--- src/rtl/pc_sequencer_pkg.sv ---
// Shared definitions for the PC sequencer: state encoding, PC increment, reset vector.
// Also provides word-alignment helpers used in next-PC selection.
package pc_sequencer_pkg;

    typedef enum logic [1:0] {
        StFetch    = 2'd0,
        StWaitExec = 2'd1,
        StTrap     = 2'd2
    } state_e;

    localparam logic [31:0] PcIncr         = 32'd4;
    localparam logic [31:0] DefaultResetPc = 32'h0000_0000;

    function automatic logic [31:0] align_word(logic [31:0] addr);
        return addr & 32'hFFFF_FFFC;
    endfunction

    function automatic logic is_misaligned(logic [31:0] addr);
        return (addr & 32'h0000_0003) != 32'h0;
    endfunction

endpackage

--- src/rtl/pc_sequencer_if.sv ---
// Bundle of fetch-side and execute-side signals of the PC sequencer.
// master: the sequencer itself; slave: memory/execute environment.
interface pc_sequencer_if;

    logic        imem_req;
    logic [31:0] imem_addr;
    logic        imem_ack;
    logic [31:0] imem_rdata;
    logic        stall;
    logic        instr_valid;
    logic [31:0] instr;
    logic [31:0] pc_out;
    logic        exec_done;
    logic        take_branch;
    logic [31:0] branch_target;
    logic [31:0] retire_cnt;
    logic        trap;

    modport master (
        output imem_req, imem_addr, instr_valid, instr, pc_out, retire_cnt, trap,
        input  imem_ack, imem_rdata, stall, exec_done, take_branch, branch_target
    );

    modport slave (
        input  imem_req, imem_addr, instr_valid, instr, pc_out, retire_cnt, trap,
        output imem_ack, imem_rdata, stall, exec_done, take_branch, branch_target
    );

endinterface

--- src/rtl/pc_sequencer.sv ---
// Fetch/execute PC sequencer: fetches one instruction, holds it for execute, then advances PC.
// Define PC_MISALIGN_TRAP_EN to trap on misaligned branch targets instead of masking them.
module pc_sequencer
    import pc_sequencer_pkg::*;
#(
    parameter logic [31:0] RESET_PC = DefaultResetPc
) (
    input  logic           clk,
    input  logic           rst,
    pc_sequencer_if.master bus
);

    state_e      state_q, state_d;
    logic [31:0] pc_q, pc_d;
    logic [31:0] instr_q, instr_d;
    logic [31:0] pc_out_q, pc_out_d;
    logic [31:0] retire_q, retire_d;
    logic        imem_req;
    logic        instr_valid;
    logic [31:0] next_pc;

    always_ff @(posedge clk or posedge rst) begin
        if (rst) begin
            state_q  <= StFetch;
            pc_q     <= RESET_PC;
            instr_q  <= 32'h0;
            pc_out_q <= 32'h0;
            retire_q <= 32'h0;
        end else begin
            state_q  <= state_d;
            pc_q     <= pc_d;
            instr_q  <= instr_d;
            pc_out_q <= pc_out_d;
            retire_q <= retire_d;
        end
    end

    // Low target bits are dropped here; with the trap enabled a misaligned
    // target never reaches this path.
    assign next_pc = bus.take_branch ? align_word(bus.branch_target) : pc_q + PcIncr;

    always_comb begin
        state_d     = state_q;
        pc_d        = pc_q;
        instr_d     = instr_q;
        pc_out_d    = pc_out_q;
        retire_d    = retire_q;
        imem_req    = 1'b0;
        instr_valid = 1'b0;

        case (state_q)
            StFetch: begin
                imem_req = !bus.stall;
                if (imem_req && bus.imem_ack) begin
                    instr_d  = bus.imem_rdata;
                    pc_out_d = pc_q;
                    state_d  = StWaitExec;
                end
            end
            StWaitExec: begin
                instr_valid = 1'b1;
                if (bus.exec_done) begin
`ifdef PC_MISALIGN_TRAP_EN
                    if (bus.take_branch && is_misaligned(bus.branch_target)) begin
                        state_d = StTrap;
                    end else begin
                        pc_d     = next_pc;
                        retire_d = retire_q + 32'd1;
                        state_d  = StFetch;
                    end
`else
                    pc_d     = next_pc;
                    retire_d = retire_q + 32'd1;
                    state_d  = StFetch;
`endif
                end
            end
            StTrap: begin
                state_d = StTrap;
            end
            default: begin
                state_d = StFetch;
            end
        endcase
    end

    assign bus.imem_req    = imem_req;
    assign bus.imem_addr   = pc_q;
    assign bus.instr_valid = instr_valid;
    assign bus.instr       = instr_q;
    assign bus.pc_out      = pc_out_q;
    assign bus.retire_cnt  = retire_q;

`ifdef PC_MISALIGN_TRAP_EN
    assign bus.trap = (state_q == StTrap);
`else
    assign bus.trap = 1'b0;
`endif

endmodule

--- src/flat_wrapper.sv ---
// flat-port wrapper written by rule: the top's interface ports become plain ports
module pc_sequencer_flat import pc_sequencer_pkg::*;
#(
    parameter logic [31:0] RESET_PC = DefaultResetPc
)
  (clk, rst, bus_imem_req, bus_imem_addr, bus_instr_valid, bus_instr, bus_pc_out, bus_retire_cnt, bus_trap, bus_imem_ack, bus_imem_rdata, bus_stall, bus_exec_done, bus_take_branch, bus_branch_target);
  pc_sequencer_if bus_i ();
  input  logic clk;
  input  logic rst;
  output wire logic [$bits(bus_i.imem_req)-1:0] bus_imem_req;
  output wire logic [$bits(bus_i.imem_addr)-1:0] bus_imem_addr;
  output wire logic [$bits(bus_i.instr_valid)-1:0] bus_instr_valid;
  output wire logic [$bits(bus_i.instr)-1:0] bus_instr;
  output wire logic [$bits(bus_i.pc_out)-1:0] bus_pc_out;
  output wire logic [$bits(bus_i.retire_cnt)-1:0] bus_retire_cnt;
  output wire logic [$bits(bus_i.trap)-1:0] bus_trap;
  input wire logic [$bits(bus_i.imem_ack)-1:0] bus_imem_ack;
  input wire logic [$bits(bus_i.imem_rdata)-1:0] bus_imem_rdata;
  input wire logic [$bits(bus_i.stall)-1:0] bus_stall;
  input wire logic [$bits(bus_i.exec_done)-1:0] bus_exec_done;
  input wire logic [$bits(bus_i.take_branch)-1:0] bus_take_branch;
  input wire logic [$bits(bus_i.branch_target)-1:0] bus_branch_target;
  assign bus_imem_req = bus_i.imem_req;
  assign bus_imem_addr = bus_i.imem_addr;
  assign bus_instr_valid = bus_i.instr_valid;
  assign bus_instr = bus_i.instr;
  assign bus_pc_out = bus_i.pc_out;
  assign bus_retire_cnt = bus_i.retire_cnt;
  assign bus_trap = bus_i.trap;
  assign bus_i.imem_ack = bus_imem_ack;
  assign bus_i.imem_rdata = bus_imem_rdata;
  assign bus_i.stall = bus_stall;
  assign bus_i.exec_done = bus_exec_done;
  assign bus_i.take_branch = bus_take_branch;
  assign bus_i.branch_target = bus_branch_target;
  pc_sequencer #(.RESET_PC(RESET_PC)) u_core (.clk(clk), .rst(rst), .bus(bus_i));
endmodule
--- config.mk ---
export PLATFORM = ihp-sg13g2
export DESIGN_NAME = pc_sequencer_flat
export DESIGN_NICKNAME = d
export VERILOG_FILES = /design/src/rtl/pc_sequencer_pkg.sv /design/src/rtl/pc_sequencer_if.sv /design/src/rtl/pc_sequencer.sv /design/src/flat_wrapper.sv
export SDC_FILE = /design/constraint.sdc
export NUM_CORES = 1
export LEC_CHECK = 0
export ABC_AREA = 1
export BUFFER_PORTS_ARGS = -buffer_cell sg13g2_buf_2
export CAP_MARGIN = 30
export CELL_PAD_IN_SITES_DETAIL_PLACEMENT = 2
export CELL_PAD_IN_SITES_GLOBAL_PLACEMENT = 2
export CORE_UTILIZATION = 30
export CTS_CLUSTER_DIAMETER = 50
export CTS_CLUSTER_SIZE = 7
export DETAILED_ROUTE_END_ITERATION = 6
export PLACE_DENSITY = 0.85
export SLEW_MARGIN = 20
export SYNTH_ARGS = -nofsm -noshare
export SYNTH_HDL_FRONTEND = slang
export SYNTH_SLANG_ARGS = --single-unit
--- constraint.sdc ---
create_clock -name clk -period 2.8 [get_ports clk]
set_clock_uncertainty 0.15 [all_clocks]
set_input_delay 0.14 -clock clk [delete_from_list [all_inputs] [get_ports clk]]
set_output_delay 0.14 -clock clk [all_outputs]
set_load 0.01 [all_outputs]
==> impl_metrics.env, run 1 <==
export IMPL_fillCellCount=2138
export IMPL_seq_area_frac_synth=0.599
export IMPL_initial_core_util=0.307
export IMPL_slew_viol_final=0
export IMPL_avgSynthCellArea_um2=18.1
export IMPL_p_per_area_nw_per_um2=439
export IMPL_clockPowerShare=0.363
export IMPL_synthTopCellsByArea="dfrbpq_1 60%, mux2_1 6.7%, nand2_1 5.8%"
export IMPL_die_x_um=220
export IMPL_ys_types=24
export IMPL_arrival_ps=2870
export IMPL_track_usage=0.0883
export IMPL_dp_hpwl_um=21700
export IMPL_multi_input_area_um2=3530
export IMPL_drive_above_1_share=0.279
export IMPL_cts_num_sinks=126
export IMPL_tap_cells=0
export IMPL_seqPwrFrac=0.477
export IMPL_yosys_register_bits=126
export IMPL_clk_path_buf_depth=3
export IMPL_wirelength_um=33100
export IMPL_p_leak_nw=1260
export IMPL_overflow=0
export IMPL_ctsHtreeMaxLevel=5
export IMPL_drt_vias_per_instance=5.87
export IMPL_peakVddDrop_v=0.00703
export IMPL_post_place_ws_ps=19.9
export IMPL_synthCells=570
export IMPL_cts_root_buf="buf_8"
export IMPL_synth_area_um2=10300
export IMPL_metal3_length_um=13000
export IMPL_wl_per_cell_um=35.4
export IMPL_grt_pass1_wl_um=47500
export IMPL_synth_most_common_cell="dfrbpq_1"
export IMPL_endpoint_kind="register"
export IMPL_grt_pass1_vias=5926
export IMPL_switching_share=0.225
export IMPL_wl_metal2_um=19300
export IMPL_setup_viol=0
export IMPL_synthTopCellsByCount="126 x dfrbpq_1, 82 x nand2_1, 61 x inv_1, 61 x o21ai_1, 38 x mux2_1"
export IMPL_cts_tree="built"
export IMPL_die_h_um=220
export IMPL_period_minus_slack_ps=2770
export IMPL_relSlewSlack=0.890
export IMPL_maxCapViolCount=0
export IMPL_hold_class="primary input to register"
export IMPL_finalHoldViolCount=0
export IMPL_required_ps=2900
export IMPL_num_rows=48
export IMPL_rsz0062_at_grt="yes"
export IMPL_num_nets_final=1005
export IMPL_synth_top_area_share=0.599
export IMPL_ant_nets=0
export IMPL_period_share=0.990
export IMPL_drv_fanout=1
export IMPL_antenna_found_initial=0
export IMPL_syn_to_final_growth_pct=46.2
export IMPL_violations="fanout limit"
export IMPL_path_clk_slew_ps=20
export IMPL_dr_wl_metal4_um=834
export IMPL_n_antenna_cell=0
export IMPL_drtPass1Iterations=4
export IMPL_drc=0
export IMPL_holdWs_ps=31.5
export IMPL_gp_congestion=0.511
export IMPL_vias=5490
export IMPL_critPathMaxFanout=5
export IMPL_seq_area_um2=6180
export IMPL_core_area_um2=33500
export IMPL_ys_warn_count=1
export IMPL_timing_fmax_mhz=361
export IMPL_switchingPower_mw=1.49
export IMPL_crit_type="register to register"
export IMPL_combPwrFrac=0.160
export IMPL_portBuffers=193
export IMPL_die_area_um2=48500
export IMPL_cts_inserted_buffers=49
export IMPL_clk_latency_ps=360
export IMPL_drt_iter0_markers=270
export IMPL_grt_max_degree=17
export IMPL_startpoint_type="register"
export IMPL_synthFlopType="dfrbpq_1"
export IMPL_synth_top_area_cell="dfrbpq_1"
export IMPL_worstMarginPinSlew_ps=275
export IMPL_p_int_mw=5.12
export IMPL_status="complete, but fails checks"
export IMPL_slowest_stage="nand4_1"
export IMPL_ios=201
export IMPL_cpMostUsedCell="nor3_2"
export IMPL_setup_slack_ps=27.1
export IMPL_cpPeakStageDelay_ps=230
export IMPL_crit_chain="nand2_2, nor3_2, nand4_1, buf_2, nor3_2, nand4_1, buf_2, nor3_2, nand4_1, nor3_2, nand3_1, nor3_2, nand3_1, nor3_2, nand2_1, nand2_1, nand3_1, nand2_1, nand2_2"
-- cell families after synthesis --
| logic type | Yosys count | share of synthesized area |
|---|---|---|
| DFF | 126 | 0.599 |
| xor gates and xnor gates | 23 | 0.0324 |
| other | 1 | 0.000705 |
| and+or+nand+nor | 184 | 0.148 |
| buffers and inverters | 92 | 0.0578 |
| muxes | 38 | 0.0670 |
| AOI/OAI and AO/OA | 106 | 0.0948 |
-- path summary, 6_finish.rpt --
check                                   startpoint                       end  slack (ps)  depth (start not counted)
max reg2reg                u_core.bus.imem_addr[2]  u_core.bus.imem_addr[31]          30                         19
max                        u_core.bus.imem_addr[2]  u_core.bus.imem_addr[31]          30                         19
min in group asynchronous                      rst      u_core.bus.instr[11]         150                          3
min reg2reg                      u_core.state_q[0]         u_core.state_q[1]         120                          1
min                                   bus_imem_ack     u_core.bus.pc_out[29]          30                          4
max in group asynchronous                      rst     u_core.bus.pc_out[18]        1730                          5
-- registers in the layout, indices dropped and copies added, names as in the netlist --
name,count
u_core.state_q,2
u_core.bus.instr,32
u_core.bus.retire_cnt,32
u_core.bus.imem_addr,30
u_core.bus.pc_out,30
-- area by class of cell --
class / count / area share
sequential: 126 / 0.410
multi-input combinational: 351 / 0.234
timing repair buffer: 338 / 0.229
clock buffer: 49 / 0.0999
inverter: 64 / 0.0235
tie: 5 / 0.00241
clock inverter: 2 / 0.000723
-- power groups by stage --
stage	logic (mW)	clock network, mW	registers [mW]
2_1_floorplan	0.359	0	3.21
3_3_place_gp	0.927	0	3.14
3_5_place_dp	0.945	0	3.16
4_1_cts	1.02	2.41	3.14
5_1_grt	1.15	2.52	3.19
6_report	1.06	2.40	3.15
-- per-layer routing --
| metal | vias up | track usage | share of wire |
|---|---|---|---|
| Metal2 | 2679 | 0.237 | 0.58 |
| Metal1 | 2710 | - | - |
| Metal4 | 0 | 0.00363 | 0.025 |
| Metal3 | 101 | 0.125 | 0.39 |
| Metal5 | - | 0 | 0 |
-- through the flow --
| stage | cells | power (mW) | utilization | instance area, um2 | setup TNS, ps |
|---|---|---|---|---|---|
| final | 935 | 6.61 | 0.449 | 15100 | 0 |
| after global routing | 935 | 6.87 | 0.449 | 15100 | -767 |
| after CTS | 920 | 6.57 | 0.445 | 14900 | 0 |
| after detailed placement | 797 | 4.10 | 0.366 | 12300 | 0 |
| after global placement | 797 | 4.06 | 0.366 | 12300 | 0 |
| after floorplan | 574 | 3.57 | - | 10300 | 0 |
-- cell usage in the layout (no fill, tap or decap), types with 8 or more instances in the layout --
cell,n
buf_2,197
dfrbpq_1,124
nand2_1,82
buf_1,71
dlygate4sd3_1,70
inv_1,63
o21ai_1,61
mux2_1,38
a21oi_1,37
buf_8,33
nor2_1,31
nor3_1,27
xnor2_1,20
buf_16,16
nand3_1,10
nor2b_1,8
a22oi_1,8
-- worst max-delay path, delay by kind of cell, from the launching register on --
family                 cells  cell delay, ps
flip-flops                 1             190
AND/OR/NAND/NOR           17            2090
buffers and inverters      2             240
-- timing repair --
action	CTS	global route
resized for setup	0	5
pin swaps	0	9
hold buffers	70	0
endpoints found under the hold margin	63	0
setup endpoints to repair	3	6
setup buffers	2	15
Power figures use the tool's default switching activity.
==> run 2: changes to the inputs <==
--- a/config.mk
+++ b/config.mk
@@ -10,6 +10,7 @@
 export CAP_MARGIN = 30
 export CELL_PAD_IN_SITES_DETAIL_PLACEMENT = 2
 export CELL_PAD_IN_SITES_GLOBAL_PLACEMENT = 2
+export CORE_MARGIN = 20
 export CORE_UTILIZATION = 30
 export CTS_CLUSTER_DIAMETER = 50
 export CTS_CLUSTER_SIZE = 7
==> impl_metrics.env, run 2 (synthesis results as in run 1) <==
export IMPL_worstMarginPinSlew_ps=299
export IMPL_setup_viol=0
export IMPL_p_per_area_nw_per_um2=440
export IMPL_status="complete, but fails checks"
export IMPL_die_h_um=225
export IMPL_drt_vias_per_instance=5.78
export IMPL_drc=0
export IMPL_path_clk_slew_ps=20
export IMPL_hold_class="primary input to register"
export IMPL_gp_congestion=0.551
export IMPL_maxCapViolCount=0
export IMPL_crit_type="register to register"
export IMPL_vias=5321
export IMPL_num_rows=48
export IMPL_slew_viol_final=0
export IMPL_die_area_um2=50800
export IMPL_cts_resized=0
export IMPL_drv_fanout=1
export IMPL_critPathMaxFanout=4
export IMPL_tns_ps=0
export IMPL_finalHoldViolCount=0
export IMPL_track_usage=0.0812
export IMPL_initial_core_util=0.307
export IMPL_clockPowerShare=0.365
export IMPL_holdWs_ps=64.4
export IMPL_post_place_cells=792
export IMPL_path_delay_family="simple AND/OR/NAND/NOR gates"
export IMPL_die_x_um=225
export IMPL_p_leak_nw=1270
export IMPL_period_share=0.976
export IMPL_cts_tree="built"
export IMPL_n_antenna_cell=0
export IMPL_core_area_um2=33500
export IMPL_drive_above_1_share=0.282
export IMPL_cts_num_sinks=126
export IMPL_ios=201
export IMPL_wirelength_um=31800
export IMPL_switching_share=0.222
export IMPL_drtPass1Iterations=4
export IMPL_relSlewSlack=0.881
export IMPL_period_minus_slack_ps=2730
export IMPL_arrival_ps=2810
export IMPL_combPwrFrac=0.156
export IMPL_p_int_mw=5.11
export IMPL_grt_pass1_wl_um=46300
export IMPL_drt_iter0_markers=312
export IMPL_clk_path_buf_depth=3
export IMPL_seqPwrFrac=0.479
export IMPL_portBuffers=193
export IMPL_post_place_ws_ps=78.6
export IMPL_grt_pass1_vias=5854
export IMPL_dp_hpwl_um=22100
export IMPL_final_util=0.446
export IMPL_ant_nets=0
export IMPL_final_common_cell="buf_2"
export IMPL_overflow=0
export IMPL_reg2reg_slack_ps=70
export IMPL_cts_root_buf="buf_8"
export IMPL_instances_no_fill=921
export IMPL_path_buf_inv=3
export IMPL_startpoint_type="register"
export IMPL_ctsHtreeMaxLevel=5
export IMPL_tap_cells=0
export IMPL_required_ps=2880
export IMPL_num_nets_final=991
export IMPL_violations="fanout limit"
export IMPL_crit_chain="nand2_2, nor3_2, nand4_1, buf_2, nor3_2, nand4_1, buf_2, nor3_2, nand4_1, nor3_2, nand3_1, nor3_2, nand3_1, buf_1, xnor2_1, a21oi_1, o21ai_1, o21ai_1"
export IMPL_cpMostUsedCell="nor3_2"
export IMPL_timing_fmax_mhz=366
export IMPL_cpPeakStageDelay_ps=200
export IMPL_antenna_found_initial=0
export IMPL_clk_latency_ps=370
export IMPL_slowest_stage="dfrbpq_1"
export IMPL_layout_common_cells="199 x buf_2, 126 x dfrbpq_1, 82 x nand2_1, 68 x dlygate4sd3_1, 63 x inv_1"
export IMPL_cts_inserted_buffers=49
export IMPL_syn_to_final_growth_pct=45.0
export IMPL_switchingPower_mw=1.46
export IMPL_grt_max_degree=17
export IMPL_wl_per_cell_um=34.5
export IMPL_endpoint_kind="register"
export IMPL_peakVddDrop_v=0.00579
export IMPL_setup_slack_ps=66.0
run 2: cell types whose count changed in the layout (fill, tap and decap cells not counted):
cell and delta:
buf_1 -15, buf_2 +2, buf_4 +1, dfrbpq_1 +2
dfrbpq_2 -2, dlygate4sd3_1 -2, nor2_1 +2, nor2_2 -2
run 2: area by class of cell:
type / instances / area (um2)
fillers: 2120 / 18600
flip-flops and latches: 126 / 6170
multi-input cells: 351 / 3520
repair buffers: 324 / 3340
clock buffers: 49 / 1500
inverters: 64 / 354
tie cells: 5 / 36.3
clock inverters: 2 / 10.9
run 2: routing by layer:
metal / vias up / GRT usage / wire length [um]
Metal5: - / 0 / 0
Metal4: 0 / 0.00241 / 883
Metal3: 79 / 0.115 / 12700
Metal2: 2568 / 0.220 / 18200
Metal1: 2674 / - / -
run 2: power groups by stage:
stage          clock, mW  sequential (mW)  combinational, mW
6_report            2.40             3.15               1.02
5_1_grt             2.51             3.19               1.13
2_1_floorplan          0             3.21              0.359
3_3_place_gp           0             3.14              0.936
3_5_place_dp           0             3.16              0.950
4_1_cts             2.41             3.15               1.02
run 2: final timing paths:
kind	start	to	cells after the start
max reg2reg	u_core.bus.imem_addr[3]	u_core.bus.imem_addr[27]	18
min	bus_imem_ack	u_core.bus.instr[10]	3
min reg2reg	u_core.state_q[0]	u_core.state_q[1]	1
min in group asynchronous	rst	u_core.bus.pc_out[30]	3
max in group asynchronous	rst	u_core.bus.retire_cnt[24]	6
max	u_core.bus.imem_addr[3]	u_core.bus.imem_addr[27]	18
run 2: metrics by stage:
step,total power [mW],area (um2)
5_1_grt,6.84,14900
3_3_place_gp,4.07,12200
2_1_floorplan,3.57,10300
3_5_place_dp,4.11,12200
4_1_cts,6.58,14900
6_report,6.57,14900
run 2: repair_timing:
action | CTS | global route
endpoints found under the hold margin | 64 | 0
setup endpoints to repair | 0 | 7
hold buffers | 68 | 0
setup buffers | 0 | 10
run 2: worst reg2reg max path: cells and delay by family, from the launching register on:
family	cells	stage delay, ps
buffers and inverters	3	350
DFF	1	200
and+or+nand+nor	11	1500
AOI/OAI and AO/OA	3	270
xor gates and xnor gates	1	110
==> run 3: changes to the inputs <==
--- a/config.mk
+++ b/config.mk
@@ -6,16 +6,16 @@
 export NUM_CORES = 1
 export LEC_CHECK = 0
 export ABC_AREA = 1
-export BUFFER_PORTS_ARGS = -buffer_cell sg13g2_buf_2
 export CAP_MARGIN = 30
 export CELL_PAD_IN_SITES_DETAIL_PLACEMENT = 2
 export CELL_PAD_IN_SITES_GLOBAL_PLACEMENT = 2
 export CORE_MARGIN = 20
-export CORE_UTILIZATION = 30
+export CORE_UTILIZATION = 36
 export CTS_CLUSTER_DIAMETER = 50
 export CTS_CLUSTER_SIZE = 7
 export DETAILED_ROUTE_END_ITERATION = 6
-export PLACE_DENSITY = 0.85
+export DONT_BUFFER_PORTS = 1
+export PLACE_DENSITY = 0.86
 export SLEW_MARGIN = 20
 export SYNTH_ARGS = -nofsm -noshare
 export SYNTH_HDL_FRONTEND = slang
==> impl_metrics.env, run 3 (synthesis results as in run 1) <==
export IMPL_required_ps=2900
export IMPL_track_usage=0.0917
export IMPL_cts_inserted_buffers=49
export IMPL_startpoint_type="register"
export IMPL_fillCellCount=1687
export IMPL_maxCapViolCount=0
export IMPL_drt_vias_per_instance=6.50
export IMPL_drtPass1Iterations=4
export IMPL_status="complete, but fails checks"
export IMPL_switching_share=0.222
export IMPL_final_common_cell="dfrbpq_1"
export IMPL_ios=201
export IMPL_grt_busiest_layer="Metal2"
export IMPL_ctsHtreeMaxLevel=5
export IMPL_rsz0062_at_grt="yes"
export IMPL_path_clk_slew_ps=30
export IMPL_clockPowerShare=0.376
export IMPL_design_area_um2=13500
export IMPL_switchingPower_mw=1.42
export IMPL_hold_class="register to register"
export IMPL_relSlewSlack=0.894
export IMPL_final_util=0.482
export IMPL_layout_common_cells="123 x dfrbpq_1, 87 x dlygate4sd3_1, 81 x nand2_1, 63 x inv_1, 62 x buf_1"
export IMPL_grt_use_metal3=0.130
export IMPL_combPwrFrac=0.100
export IMPL_ant_nets=0
export IMPL_peakVddDrop_v=0.00946
export IMPL_die_area_um2=43700
export IMPL_die_h_um=209
export IMPL_initial_core_util=0.366
export IMPL_n_antenna_cell=0
export IMPL_vias=4885
export IMPL_cts_root_buf="buf_8"
export IMPL_endpoint_kind="register"
export IMPL_core_area_um2=28100
export IMPL_period_share=0.951
export IMPL_holdWs_ps=113
export IMPL_setup_viol=0
export IMPL_startpoint="u_core.bus.imem_addr[2]"
export IMPL_timing_fmax_mhz=376
export IMPL_drc=0
export IMPL_finalHoldViolCount=0
export IMPL_dp_hpwl_um=20200
export IMPL_violations="fanout limit"
export IMPL_arrival_ps=2760
export IMPL_grt_max_degree=24
export IMPL_wirelength_um=30400
export IMPL_r2r_cells=20
export IMPL_num_nets_final=821
export IMPL_seqPwrFrac=0.524
export IMPL_tns_ps=0
export IMPL_num_rows=44
export IMPL_overflow=0
export IMPL_wl_per_cell_um=40.5
export IMPL_placed_area_um2=10400
export IMPL_worstMarginPinSlew_ps=267
export IMPL_clk_latency_ps=370
export IMPL_crit_type="register to register"
export IMPL_cts_num_sinks=126
export IMPL_clk_path_buf_depth=3
export IMPL_die_x_um=209
export IMPL_grt_pass1_vias=5150
export IMPL_reg2reg_to="u_core.bus.imem_addr[31]"
export IMPL_critPathMaxFanout=5
export IMPL_power_total_mw=6.37
export IMPL_antenna_found_initial=0
export IMPL_drt_iter0_markers=291
export IMPL_slew_viol_final=0
export IMPL_syn_to_final_growth_pct=31.5
export IMPL_endpoint="u_core.bus.imem_addr[31]"
export IMPL_grt_pass1_wl_um=44300
export IMPL_drv_fanout=1
export IMPL_tap_cells=0
export IMPL_cts_tree="built"
export IMPL_p_per_area_nw_per_um2=470
export IMPL_p_int_mw=4.95
export IMPL_reg2reg_slack_ps=140
export IMPL_portBuffers=0
export IMPL_r2r_start="u_core.bus.imem_addr[2]"
export IMPL_use_metal4=0.000705
export IMPL_p_leak_nw=1010
export IMPL_period_minus_slack_ps=2660
export IMPL_gp_congestion=0.579
export IMPL_drive_above_1_share=0.0959
export IMPL_use_metal2=0.250
-- run 3: cell types whose count changed in the layout (fill, tap and decap cells not counted), moves of 3 or more --
cell,before,now
buf_2,199,5
dlygate4sd3_1,68,87
buf_1,56,62
dfrbpq_1,126,123
dfrbpq_2,0,3
-- run 3: worst max-delay path, cell delays in order (launching register included) --
cell      delay, ps
dfrbpq_2        230
nand2_2          90
nor3_2          110
nand4_1         130
buf_2           120
nor3_2          130
nand4_1         120
buf_2           110
nor3_2           90
nand4_1         100
buf_2           110
nor3_2           90
nand3_1         170
nor3_2          170
nand3_1         140
nor3_2          190
nand2_2          80
nand2_1          50
nand3_1          70
nand2_1          50
nand2_2          40
-- run 3: routing by layer --
| layer | share of wire | wire length [um] |
|---|---|---|
| Metal5 | 0 | 0 |
| Metal4 | 0.027 | 822 |
| Metal2 | 0.57 | 17300 |
| Metal3 | 0.41 | 12300 |
-- run 3: per-stage QoR --
stage                     instances  worst slack [ps]
after floorplan                 574               147
after global placement          594               136
after detailed placement        594              55.0
after CTS                       732              8.26
after global routing            751             -38.8
final                           751               138
-- run 3: how the worst min path moves through the flow --
stage / cells after the start / slack [ps] / startpoint / end
after floorplan: 1 / 90 / u_core.state_q[0] / u_core.state_q[1]
after global placement: 1 / 100 / u_core.state_q[0] / u_core.state_q[1]
after detailed placement: 1 / 100 / u_core.state_q[0] / u_core.state_q[1]
after CTS: 3 / 90 / bus_imem_ack / u_core.state_q[0]
after global routing: 2 / 90 / bus_imem_rdata[24] / u_core.bus.instr[24]
final: 1 / 110 / u_core.state_q[0] / u_core.state_q[1]
-- run 3: area by class of cell --
type	count	area [um2]	area share
Sequential cell	126	6180	0.456
Timing Repair Buffer	154	1920	0.141
Inverter	64	354	0.0261
Clock inverter	2	10.9	0.000804
Tie cell	5	36.3	0.00268
Multi-Input combinational cell	351	3540	0.262
Clock buffer	49	1500	0.111
-- run 3: repair_timing --
item	4_1_cts	5_1_grt
hold buffers	87	1
gates resized for setup	0	9
setup buffers	0	15
hold endpoints to repair	72	1
endpoints found under the setup margin	0	11
-- run 3: power groups by stage --
stage          Sequential, mW  Clock [mW]  Combinational, mW
3_3_place_gp             3.34           0              0.425
4_1_cts                  3.34        2.40              0.594
2_1_floorplan            3.21           0              0.359
3_5_place_dp             3.36           0              0.462
6_report                 3.34        2.40              0.637
5_1_grt                  3.39        2.52              0.699
